$ cat src/rtl/vc_channel_buffer_if.sv
// Router input-channel link bundle: upstream send/ready side and
// downstream send/ready side of one vc_channel_buffer.
interface vc_channel_buffer_if #(
  parameter int DATA_WIDTH = 64,
  parameter int NUM_VC     = 2
);
  logic                  si;
  logic [DATA_WIDTH-1:0] di;
  logic [NUM_VC-1:0]     ri;
  logic                  so;
  logic                  ro;
  logic [DATA_WIDTH-1:0] dout;

  modport slave (
    input  si,
    input  di,
    input  ro,
    output ri,
    output so,
    output dout
  );

  modport master (
    output si,
    output di,
    output ro,
    input  ri,
    input  so,
    input  dout
  );
endinterface

$ cat src/rtl/vc_channel_buffer.sv
// Per-port input channel: steers packets into per-VC FIFOs and drains
// one VC per cycle under a free-running rotating phase.
module vc_channel_buffer #(
  parameter int DATA_WIDTH   = 64,
  parameter int NUM_VC       = 2,
  parameter int VC_MSB       = 63,
  parameter int BUFFER_DEPTH = 1,
  parameter int HOP_INC      = 1,
  parameter int HOP_MSB      = 55,
  localparam int VC_W        = $clog2(NUM_VC)
) (
  input  logic            clk,
  input  logic            reset,
  output logic [VC_W-1:0] phase,
  output logic            ovf,
  vc_channel_buffer_if.slave bus
);

  localparam int PTR_W = (BUFFER_DEPTH > 1) ?
                         $clog2(BUFFER_DEPTH) : 1;
  localparam int CNT_W = $clog2(BUFFER_DEPTH + 1);
  localparam logic [CNT_W-1:0] DEPTH_C = CNT_W'(BUFFER_DEPTH);
  localparam logic [PTR_W-1:0] LAST_C  = PTR_W'(BUFFER_DEPTH - 1);

  logic [DATA_WIDTH-1:0] mem_q [NUM_VC][BUFFER_DEPTH];
  logic [PTR_W-1:0]      wr_q  [NUM_VC];
  logic [PTR_W-1:0]      wr_d  [NUM_VC];
  logic [PTR_W-1:0]      rd_q  [NUM_VC];
  logic [PTR_W-1:0]      rd_d  [NUM_VC];
  logic [CNT_W-1:0]      cnt_q [NUM_VC];
  logic [CNT_W-1:0]      cnt_d [NUM_VC];
  logic [VC_W-1:0]       phase_q, phase_d;
  logic                  ovf_q, ovf_d;

  logic [VC_W-1:0]       vc_in;
  logic [NUM_VC-1:0]     full;
  logic                  enq, drop, deq, so;
  logic [DATA_WIDTH-1:0] head, hop_pkt;
  logic [7:0]            hop;

  function automatic logic [PTR_W-1:0] nxt(
    input logic [PTR_W-1:0] p
  );
    return (p == LAST_C) ? '0 : p + PTR_W'(1);
  endfunction

  assign vc_in = bus.di[VC_MSB -: VC_W];

  always_comb begin
    full = '0;
    for (int v = 0; v < NUM_VC; v++)
      full[v] = (cnt_q[v] == DEPTH_C);
  end

  assign enq  = bus.si && !full[vc_in];
  assign drop = bus.si &&  full[vc_in];
  assign so   = (cnt_q[phase_q] != '0);
  assign deq  = so && bus.ro;

  assign head = mem_q[phase_q][rd_q[phase_q]];
  assign hop  = head[HOP_MSB -: 8];

  // Hop increment saturates so a looping packet never wraps to 0
  always_comb begin
    hop_pkt = head;
    if (HOP_INC != 0)
      hop_pkt[HOP_MSB -: 8] = (hop == 8'hFF) ? hop : hop + 8'd1;
  end

  always_comb begin
    phase_d = phase_q + VC_W'(1);
    ovf_d   = ovf_q | drop;
    for (int v = 0; v < NUM_VC; v++) begin
      wr_d[v]  = wr_q[v];
      rd_d[v]  = rd_q[v];
      cnt_d[v] = cnt_q[v];
      if (enq && vc_in == VC_W'(v))
        wr_d[v] = nxt(wr_q[v]);
      if (deq && phase_q == VC_W'(v))
        rd_d[v] = nxt(rd_q[v]);
      unique case (1'b1)
        (enq && vc_in == VC_W'(v)) &&
        !(deq && phase_q == VC_W'(v)):
          cnt_d[v] = cnt_q[v] + CNT_W'(1);
        (deq && phase_q == VC_W'(v)) &&
        !(enq && vc_in == VC_W'(v)):
          cnt_d[v] = cnt_q[v] - CNT_W'(1);
        default: cnt_d[v] = cnt_q[v];
      endcase
    end
  end

  always_ff @(posedge clk) begin
    if (!reset) begin
      phase_q <= '0;
      ovf_q   <= 1'b0;
      for (int v = 0; v < NUM_VC; v++) begin
        wr_q[v]  <= '0;
        rd_q[v]  <= '0;
        cnt_q[v] <= '0;
      end
    end else begin
      phase_q <= phase_d;
      ovf_q   <= ovf_d;
      for (int v = 0; v < NUM_VC; v++) begin
        wr_q[v]  <= wr_d[v];
        rd_q[v]  <= rd_d[v];
        cnt_q[v] <= cnt_d[v];
      end
    end
  end

  // Storage needs no reset: counts gate every read
  always_ff @(posedge clk) begin
    if (reset && enq)
      mem_q[vc_in][wr_q[vc_in]] <= bus.di;
  end

  assign phase    = phase_q;
  assign ovf      = ovf_q;
  assign bus.ri   = ~full;
  assign bus.so   = so;
  assign bus.dout = so ? hop_pkt : '0;

endmodule

$ cat src/flat_wrapper.sv
// flat-port wrapper written by rule: the top's interface ports become plain ports
module vc_channel_buffer_flat 
#(
  parameter int DATA_WIDTH   = 64,
  parameter int NUM_VC       = 2,
  parameter int VC_MSB       = 63,
  parameter int BUFFER_DEPTH = 1,
  parameter int HOP_INC      = 1,
  parameter int HOP_MSB      = 55,
  localparam int VC_W        = $clog2(NUM_VC)
)
  (clk, reset, phase, ovf, bus_si, bus_di, bus_ro, bus_ri, bus_so, bus_dout);
  vc_channel_buffer_if #(.DATA_WIDTH(DATA_WIDTH), .NUM_VC(NUM_VC)) bus_i ();
  input  logic clk;
  input  logic reset;
  output logic [VC_W-1:0] phase;
  output logic ovf;
  input wire logic [$bits(bus_i.si)-1:0] bus_si;
  input wire logic [$bits(bus_i.di)-1:0] bus_di;
  input wire logic [$bits(bus_i.ro)-1:0] bus_ro;
  output wire logic [$bits(bus_i.ri)-1:0] bus_ri;
  output wire logic [$bits(bus_i.so)-1:0] bus_so;
  output wire logic [$bits(bus_i.dout)-1:0] bus_dout;
  assign bus_i.si = bus_si;
  assign bus_i.di = bus_di;
  assign bus_i.ro = bus_ro;
  assign bus_ri = bus_i.ri;
  assign bus_so = bus_i.so;
  assign bus_dout = bus_i.dout;
  vc_channel_buffer #(.DATA_WIDTH(DATA_WIDTH), .NUM_VC(NUM_VC), .VC_MSB(VC_MSB), .BUFFER_DEPTH(BUFFER_DEPTH), .HOP_INC(HOP_INC), .HOP_MSB(HOP_MSB)) u_core (.clk(clk), .reset(reset), .phase(phase), .ovf(ovf), .bus(bus_i));
endmodule
$ cat config.mk
export PLATFORM = asap7
export DESIGN_NAME = vc_channel_buffer_flat
export DESIGN_NICKNAME = d
export VERILOG_FILES = /design/src/rtl/vc_channel_buffer_if.sv /design/src/rtl/vc_channel_buffer.sv /design/src/flat_wrapper.sv
export SDC_FILE = /design/constraint.sdc
export NUM_CORES = 1
export LEC_CHECK = 0
export BUFFER_PORTS_ARGS = -buffer_cell BUFx3_ASAP7_75t_R
export CAP_MARGIN = 20
export CORE_ASPECT_RATIO = 1.5
export CORE_MARGIN = 1
export CORE_UTILIZATION = 60
export CORNER = BC
export DETAILED_ROUTE_END_ITERATION = 16
export PLACE_DENSITY = 0.84
export SLEW_MARGIN = 10
export SYNTH_ARGS = -nofsm -noshare
export SYNTH_HDL_FRONTEND = slang
export SYNTH_SLANG_ARGS = --single-unit
$ cat constraint.sdc
# times in ps, capacitances in fF
create_clock -name clk -period 475 [get_ports clk]
set_input_delay 47.5 -clock clk [delete_from_list [all_inputs] [get_ports clk]]
set_output_delay 47.5 -clock clk [all_outputs]
set_load 1 [all_outputs]
==> results_dict.tcl, run 1 <==
set metrics [dict create \
    status "finished, final reports clean" \
    die_area_um2 196 \
    critPathKind "flip-flop to primary output" \
    place.gp.congestion 0.561 \
    cp-end-kind "primary output" \
    nets 923 \
    clkLatencyLatePin_ps 61 \
    drive_gt1_frac 0.384 \
    p_leak_uw 0.0681 \
    synth_cell_types 26 \
    syn-instance-count 677 \
    ys_ff_latch 133 \
    finalClockSkew_ps 3.91 \
    port_buffers 136 \
    cts_max_path_buffers 2 \
    die_width_um 11.8 \
    yosysMostFrequentCell "AO21x1" \
    cpPeakStageDelay_ps 68 \
    syn_area_um2 85.7 \
    rsz0062_at_grt "no" \
    cts-root-buf "BUFx4" \
    fillerInstances 684 \
    num_io_pins 137 \
    crit_top_cell "BUFx3" \
    synthFlopType "DFFHQNx1" \
    async_flop_share 0 \
    yosysTopAreaCell "DFFHQNx1" \
    fp.dieH_um 16.6 \
    min_from "bus_di[63]" \
    finalSetupViolCount 0 \
    grt_max_degree 93 \
    grt_pass1_vias 6121 \
    start_kind "flip-flop" \
    placed_cells 878 \
    dpl.hpwl_um 1120 \
    period_share 0.829 \
    grt_pass1_wl_um 2690 \
    critPathMaxFanout 38 \
    grt_overflow_total 0 \
    rows 53 \
    wl_um 1650 \
    postSynthAreaPerCell_um2 0.127 \
    max_freq_ghz 2.54 \
    worst_slew_pin_slew_ps 216 \
    min_period_ps 394 \
    cp.arrival_ps 346 \
    synthTopCellsByArea "DFFHQNx1, AO21x1, NOR2x1" \
    grt_usage 0.103 \
    hold_class "primary input to flip-flop" \
    maxCapViolations 0 \
    viasPerCell 6.36 \
    final_cells 974 \
    wire_per_inst_um 1.69 \
    vdd_drop_max_v 0.00504 \
    slew_viol_final 0 \
    cts_buffers 17 \
    syn2layout_area_growth_pct 27.1 \
    cts.htree.levels 4 \
    initial_utilization 0.616 \
    fin_setup_tns_ps 0 \
    cts.clk_slew.worst_paths_ps 12 \
    synth_nets 745 \
    synth_top_area_share 0.453 \
    relSlewSlack 0.324 \
    num_vias 6190 \
    crit_slowest_cell "DFFHQNx1" \
    crit_chain "AND2x2 -> AO21x2 -> INVx1 -> BUFx3 -> OA211x2 -> BUFx3" \
    firstDrtPassIters 4 \
    synth_common_cells "AO21x1, DFFHQNx1, NOR2x1, INVx1" \
    drc 0 \
    coreArea_um2 139 \
    ys_warn_count 1 \
    drtAntennaViolNets 0 \
    ys_seq_area_frac 0.453 \
    num_antenna_cells 0 \
    powerDensity_nw_per_um2 14500 \
    clkSinkCount 133 \
    cts_tree "done" \
    required_ps 428 \
    drt_iter0_drc 145 \
    hold_viol_final 0 \
]
==> timing repair <==
item	in CTS	in global routing
hold buffers	57	7
resized for setup	0	0
setup buffers	0	0
endpoints found under the setup margin	0	0
hold endpoints to repair	101	14
==> area by class of cell <==
class                      instances  area, µm²  share of cell area
clock buffer                      23       5.31              0.0487
sequential                       133       38.8               0.356
clock inverter                     9       1.08             0.00991
multi-input combinational        430       40.3               0.370
inverter                          65       2.86              0.0262
tap                              106       3.09              0.0284
timing repair buffer             208       17.5               0.161
==> flip-flops by register name (all words and copies together) (netlist names), named ones only <==
name          cells
u_core.ovf        1
u_core.cnt_q      2
u_core.mem_q    128
u_core.phase      1
==> worst max-delay path: cells and delay by family, from the launching register on <==
family	cells	cell delay, ps
DFF	1	68
buffers and inverters	3	124
AOI/OAI and AO/OA	2	54
and+or+nand+nor	1	25
==> worst paths after layout <==
check,slack (ps),to,cells after the start
worst min-delay path,9,u_core.ovf$_SDFF_PN0_,3
worst max register to register,211,u_core.cnt_q[1]$_SDFFE_PN0P_,6
worst min register to register,39,u_core.mem_q[0][63]$_DFFE_PP_,1
worst max-delay path,81,bus_dout[60],6
==> where the power goes <==
part	total (µW)	leakage, µW	switching, µW	internal, µW
Sequential	669	0.0207	84.0	585
Combinational	394	0.0416	152	241
Clock	522	0.00585	190	331
==> through the flow <==
stage                     total power (µW)  utilization  hold slack [ps]  cell area [µm²]  setup slack, ps
after detailed placement              1060        0.703             38.8             97.8              154
final                                 1580        0.783             8.52              109             81.2
after CTS                             1580        0.779            0.122              108             88.9
after global placement                1050        0.703             38.9             97.8              159
after floorplan                        963            -             37.4             85.7              256
after global routing                  1630        0.783             5.74              109             72.4
==> routing by layer <==
layer,routed length (µm),vias up,track usage
M1,-,2572,-
M4,160,82,0.0397
M3,839,331,0.217
M6,0,0,0
M5,68,0,0.0347
M2,578,3205,0.211
M7,0,-,0
==> cell usage in the layout, fill, tap and decap left out, types with 2 or more instances in the layout <==
master	instances
XOR2x2	3
AO21x1	135
INVx1	64
NAND2x1	59
OA211x2	59
AO21x2	3
AOI21x1	3
AND2x2	12
AND4x2	2
NOR2x1	130
INVx3	3
OA21x2	4
AND3x1	4
OAI21x1	2
BUFx24	4
XNOR2x2	3
OR3x1	2
DFFHQNx1	133
BUFx6f	4
BUFx10	16
BUFx3	140
INVx5	3
OR2x2	3
INVx6	2
BUFx2	65
==> cell families (layout without fill, tap and decap cells) <==
group           after synthesis  after routing  share of synthesized area
flops                       133            133                      0.453
simple gates                216            216                      0.222
buf+inv                     114            305                     0.0776
compound gates              208            208                      0.236
xor+xnor                      6              6                     0.0112
Power figures use the tool's default switching activity.
==> run 2, diff against run 1 <==
--- a/config.mk
+++ b/config.mk
@@ -9,10 +9,10 @@
 export CAP_MARGIN = 20
 export CORE_ASPECT_RATIO = 1.5
 export CORE_MARGIN = 1
-export CORE_UTILIZATION = 60
+export CORE_UTILIZATION = 56
 export CORNER = BC
 export DETAILED_ROUTE_END_ITERATION = 16
-export PLACE_DENSITY = 0.84
+export PLACE_DENSITY = 0.79
 export SLEW_MARGIN = 10
 export SYNTH_ARGS = -nofsm -noshare
 export SYNTH_HDL_FRONTEND = slang
==> constraint.sdc (replaced) <==
# times in ps, capacitances in fF
create_clock -name clk -period 380 [get_ports clk]
set_input_delay 38 -clock clk [delete_from_list [all_inputs] [get_ports clk]]
set_output_delay 38 -clock clk [all_outputs]
set_load 1 [all_outputs]
==> run 2 against run 1 <==
  * First-iteration DRC count is 25% lower
  * Final cell count is 0.82% higher
  * Clock skew is 0.75 ps lower
  * Worst hold slack worse by 6.1 ps
  * Clock power is 1% higher
  * Sequential power is 25% higher
  * Global-route usage is 0.70 points lower
  * Register-to-register slack worse by 80 ps
  * Combinational power is 24% higher
  * Setup slack worse by 59 ps
  * Critical path type unchanged
  * Largest cell class unchanged
==> results_dict.tcl, run 2 (same netlist as run 1, synthesis figures left out) <==
set metrics [dict create \
    grt_pass1_vias 6153 \
    m2_length_um 584 \
    rr_endpoint "u_core.cnt_q[1]$_SDFFE_PN0P_" \
    cp.arrival_ps 320 \
    finalSetupViolCount 0 \
    fp.dieH_um 17.1 \
    cts.clk_slew.worst_paths_ps 11 \
    cpPeakStageDelay_ps 61 \
    place.gp.congestion 0.549 \
    relSlewSlack 0.514 \
    firstDrtPassIters 4 \
    design_area_um2 108 \
    drt_iter0_drc 109 \
    die_area_um2 207 \
    crit_slowest_cell "DFFHQNx2" \
    max_freq_ghz 2.80 \
    min_period_ps 358 \
    cp-end-kind "primary output" \
    grt_max_degree 69 \
    drc 0 \
    die_width_um 12.1 \
    cts_setup_buffers 0 \
    rr_worst_depth 7 \
    wl_m3_um 813 \
    clkLatencyLatePin_ps 60 \
    num_io_pins 137 \
    critPathMaxFanout 66 \
    initial_utilization 0.574 \
    worst_slew_pin_slew_ps 156 \
    wl_m4_um 142 \
    wire_per_inst_um 1.64 \
    maxCapViolations 0 \
    finalClockSkew_ps 3.17 \
    syn2layout_area_growth_pct 26.2 \
    fillerInstances 779 \
    drtAntennaViolNets 0 \
    cts.htree.levels 4 \
    cts_buffers 17 \
    num_vias 6251 \
    crit_path_end "bus_dout[52]" \
    slew_viol_final 0 \
    grt_pass1_wl_um 2680 \
    start_kind "flip-flop" \
    num_antenna_cells 0 \
    viasPerCell 6.37 \
    status "finished, final reports clean" \
    grt_usage 0.0961 \
    fin_util 0.725 \
    port_buffers 136 \
    rrSetupSlack_ps 131 \
    final_cell_mix "BUFx3, AO21x1, DFFHQNx1, NOR2x1, BUFx2" \
    vdd_drop_max_v 0.00689 \
    rows 55 \
    hold_class "primary input to flip-flop" \
    crit_chain "INVx4 -> AO21x2 -> INVx1 -> BUFx3 -> OA211x2 -> OR3x1 -> BUFx3" \
    wl_um 1610 \
    rsz0062_at_grt "no" \
    cts_max_path_buffers 2 \
    clkSinkCount 133 \
    p_leak_uw 0.0672 \
    coreArea_um2 149 \
    critPathKind "flip-flop to primary output" \
    required_ps 342 \
    drive_gt1_frac 0.388 \
    powerDensity_nw_per_um2 17200 \
    grt_overflow_total 0 \
    nets 931 \
    hold_viol_final 0 \
    fin_setup_tns_ps 0 \
    period_share 0.941 \
    cts-root-buf "BUFx4" \
    dpl.hpwl_um 1100 \
    crit_top_cell "BUFx3" \
    placed_cell_area_um2 98.1 \
    cts_tree "done" \
    final_common_cell "BUFx3" \
    largest_reg_flops 128 \
]
==> run 2: cell types whose count changed in the layout (fill, tap and decap cells not counted), moves of 2 or more <==
cell and delta:
INVx5 -3, BUFx2 +8, BUFx24 -4, INVx6 -2, BUFx12 +3, BUFx4f +3
==> run 2: worst min path at each step <==
stage                                             start                       endpoint  slack [ps]  cells past startpoint
after floorplan           u_core.mem_q[0][63]$_DFFE_PP_  u_core.mem_q[0][63]$_DFFE_PP_          37                      1
after global placement    u_core.mem_q[0][63]$_DFFE_PP_  u_core.mem_q[0][63]$_DFFE_PP_          39                      1
after global routing                          bus_di[0]   u_core.mem_q[0][0]$_DFFE_PP_        0.04                      3
final                                        bus_di[23]  u_core.mem_q[1][23]$_DFFE_PP_           2                      3
after detailed placement  u_core.mem_q[0][63]$_DFFE_PP_  u_core.mem_q[0][63]$_DFFE_PP_          39                      1
after CTS                                    bus_di[12]  u_core.mem_q[0][12]$_DFFE_PP_         0.8                      3
==> run 2: through the flow <==
step / hold WS (ps) / total power (µW) / cells / setup slack (ps)
after global placement: 38.7 / 1310 / 883 / 56.4
after detailed placement: 38.8 / 1320 / 883 / 52.3
after CTS: 0.776 / 1860 / 976 / 4.66
after global routing: 0.0363 / 1910 / 982 / 9.38
after floorplan: 37.4 / 1200 / 677 / 171
final: 2.46 / 1850 / 982 / 22.3
==> run 2: layer usage <==
layer	GRT usage	part of all wire	vias up
M7	0	0	-
M1	-	-	2584
M3	0.196	0.50	337
M6	0	0	0
M5	0.0382	0.044	0
M2	0.199	0.36	3249
M4	0.0364	0.088	81
==> run 2: area by class of cell <==
| class | instances | area [µm²] | share of cell area |
|---|---|---|---|
| clock buffers | 26 | 4.68 | 0.0433 |
| clock inverters | 2 | 0.146 | 0.00135 |
| inverters | 65 | 2.89 | 0.0267 |
| multi-input cells | 430 | 40.3 | 0.373 |
| flip-flops and latches | 133 | 38.8 | 0.359 |
| well taps | 110 | 3.21 | 0.0297 |
| repair buffers | 216 | 18.1 | 0.167 |
==> run 2: what timing repair did <==
action / 4_1_cts / 5_1_grt
hold buffers: 65 / 6
hold endpoints to repair: 131 / 7
gates resized for setup: 2 / 1
setup endpoints to repair: 1 / 1
==> run 2: worst max-delay path: cells and delay by family (launching register included) <==
| family | cells | cell delay (ps) |
|---|---|---|
| flip-flops | 1 | 61 |
| buffers and inverters | 4 | 91 |
| AND/OR/NAND/NOR | 1 | 21 |
| AO/OA/AOI/OAI | 2 | 79 |
==> run 2: report_power, final <==
part / switching, µW / total (µW) / internal (µW)
Combinational: 189 / 490 / 301
Sequential: 104 / 836 / 732
Clock: 194 / 529 / 335
==> run 3, diff against run 2 <==
--- a/config.mk
+++ b/config.mk
@@ -9,10 +9,10 @@
 export CAP_MARGIN = 20
 export CORE_ASPECT_RATIO = 1.5
 export CORE_MARGIN = 1
-export CORE_UTILIZATION = 56
+export CORE_UTILIZATION = 50
 export CORNER = BC
 export DETAILED_ROUTE_END_ITERATION = 16
-export PLACE_DENSITY = 0.79
+export PLACE_DENSITY = 0.72
 export SLEW_MARGIN = 10
 export SYNTH_ARGS = -nofsm -noshare
 export SYNTH_HDL_FRONTEND = slang
==> constraint.sdc (replaced) <==
# times in ps, capacitances in fF
create_clock -name clk -period 430 [get_ports clk]
set_input_delay 43 -clock clk [delete_from_list [all_inputs] [get_ports clk]]
set_output_delay 43 -clock clk [all_outputs]
set_load 1 [all_outputs]
==> run 3 against run 2 <==
  * Cell area grew 0.35%
  * Wire length grew 1.6%
  * Setup slack gained 7.2 ps
  * Clock power shrank 2%
  * Utilization shrank 8.5 points
  * Via count shrank 1.8%
  * Non-clock buffer count shrank 5
  * Die area grew 10%
  * First-iteration DRC count shrank 1.8%
  * Clock-buffer cell count shrank 3
  * Sequential power shrank 12%
  * Worst hold slack gained 1.0 ps
  * Critical path type unchanged
  * Largest cell class unchanged
==> results_dict.tcl, run 3 (same netlist as run 1, synthesis figures left out) <==
set metrics [dict create \
    drc 0 \
    port_buffers 136 \
    hold_viol_final 0 \
    firstDrtPassIters 4 \
    seq_area_um2 38.8 \
    status "finished, final reports clean" \
    p_int_uw 1230 \
    p_clk_frac 0.306 \
    cts_setup_buffers 0 \
    multi_input_area_um2 40.3 \
    wl_um 1640 \
    nets 926 \
    dpl.hpwl_um 1140 \
    crit_top_cell "BUFx3" \
    cp-end-kind "primary output" \
    slew_viol_final 0 \
    max_freq_ghz 2.50 \
    relSlewSlack 0.396 \
    final_common_cell "BUFx3" \
    grt_pass1_wl_um 2730 \
    placed_cell_area_um2 98.3 \
    grt_usage 0.0897 \
    start_kind "flip-flop" \
    wire_per_inst_um 1.66 \
    cts.htree.levels 4 \
    num_antenna_cells 0 \
    die_width_um 12.7 \
    holdBufCountCts 64 \
    cts.clk_slew.worst_paths_ps 12 \
    cpPeakStageDelay_ps 65 \
    cts_buffers 17 \
    grt_overflow_total 0 \
    p_comb_frac 0.256 \
    wl_m4_um 131 \
    p_leak_uw 0.0674 \
    design_area_um2 108 \
    drt_iter0_drc 107 \
    largest_reg_flops 128 \
    crit_slowest_cell "DFFHQNx1" \
    required_ps 387 \
    p_switching_uw 455 \
    clkSinkCount 133 \
    grt_max_degree 67 \
    cp.arrival_ps 358 \
    finalClockSkew_ps 3.42 \
    num_io_pins 137 \
    cts_resized 0 \
    min_period_ps 401 \
    finalSetupViolCount 0 \
    pwr-share-seq 0.438 \
    fillerInstances 923 \
    maxCapViolations 0 \
    rsz0062_at_grt "no" \
    rows 59 \
    powerDensity_nw_per_um2 15500 \
    swShare 0.270 \
    die_area_um2 229 \
    drtAntennaViolNets 0 \
    m2_length_um 608 \
    critPathKind "flip-flop to primary output" \
    cts_tree "done" \
    cts-root-buf "BUFx4" \
    clkLatencyLatePin_ps 61 \
    fin_setup_tns_ps 0 \
    drive_gt1_frac 0.386 \
    num_vias 6139 \
    initial_utilization 0.506 \
    final_cell_mix "BUFx3, AO21x1, DFFHQNx1, NOR2x1" \
    place.gp.congestion 0.548 \
    grt_pass1_vias 6291 \
    worst_slew_pin_slew_ps 193 \
    cts_max_path_buffers 2 \
    coreArea_um2 169 \
    syn2layout_area_growth_pct 26.6 \
    viasPerCell 6.21 \
    period_share 0.932 \
    crit_chain "INVx2 -> AO21x2 -> INVx1 -> BUFx3 -> OA211x2 -> BUFx3" \
    vdd_drop_max_v 0.00637 \
    hold_class "primary input to flip-flop" \
    critPathMaxFanout 66 \
    wl_m3_um 826 \
    fp.dieH_um 18.0 \
]
-- run 3: final timing paths --
check | start | endpoint | slack, ps | cells after the start
worst max-delay path | flip-flop | bus_dout[39] | 29 | 6
worst min-delay path | bus_di[63] | u_core.ovf$_SDFF_PN0_ | 3 | 3
worst max register to register | flip-flop | u_core.cnt_q[1]$_SDFFE_PN0P_ | 158 | 7
worst min register to register | u_core.mem_q[0][63]$_DFFE_PP_ | u_core.mem_q[0][63]$_DFFE_PP_ | 39 | 1
-- run 3: metal layers --
metal,part of all wire,vias to the layer above,GRT usage
M5,0.043,0,0.0340
M6,0,0,0
M7,0,-,0
M1,-,2578,-
M3,0.50,300,0.191
M4,0.080,85,0.0349
M2,0.37,3176,0.177
-- run 3: power groups by stage --
| stage | logic, µW | clock network [µW] | registers [µW] |
|---|---|---|---|
| after CTS | 434 | 522 | 739 |
| after detailed placement | 418 | 0 | 751 |
| after global placement | 414 | 0 | 749 |
| after global routing | 455 | 535 | 745 |
| final | 432 | 516 | 738 |
| after floorplan | 322 | 0 | 742 |
-- run 3: per-stage QoR --
step | hold slack (ps) | setup slack, ps | power (µW) | util | std cells
2_1_floorplan | 37.4 | 216 | 1060 | - | 677
3_3_place_gp | 39.2 | 97.0 | 1160 | 0.580 | 893
3_5_place_dp | 38.9 | 94.2 | 1170 | 0.580 | 893
4_1_cts | 1.43 | 29.0 | 1690 | 0.640 | 989
5_1_grt | 0.655 | 7.14 | 1740 | 0.640 | 989
6_report | 3.50 | 29.4 | 1690 | 0.640 | 989
-- run 3: cell type report --
cell class              instances  area share
flip-flops and latches        133       0.358
clock buffers                  23      0.0437
well taps                     118      0.0317
inverters                      65      0.0263
clock inverters                 9     0.00672
repair buffers                211       0.163
multi-input cells             430       0.371
-- run 3: critical path: cells and delay by family (launching register included) --
kind                   cells  cell delay, ps
buffers and inverters      4             102
AO/OA/AOI/OAI              2              91
flip-flops                 1              65
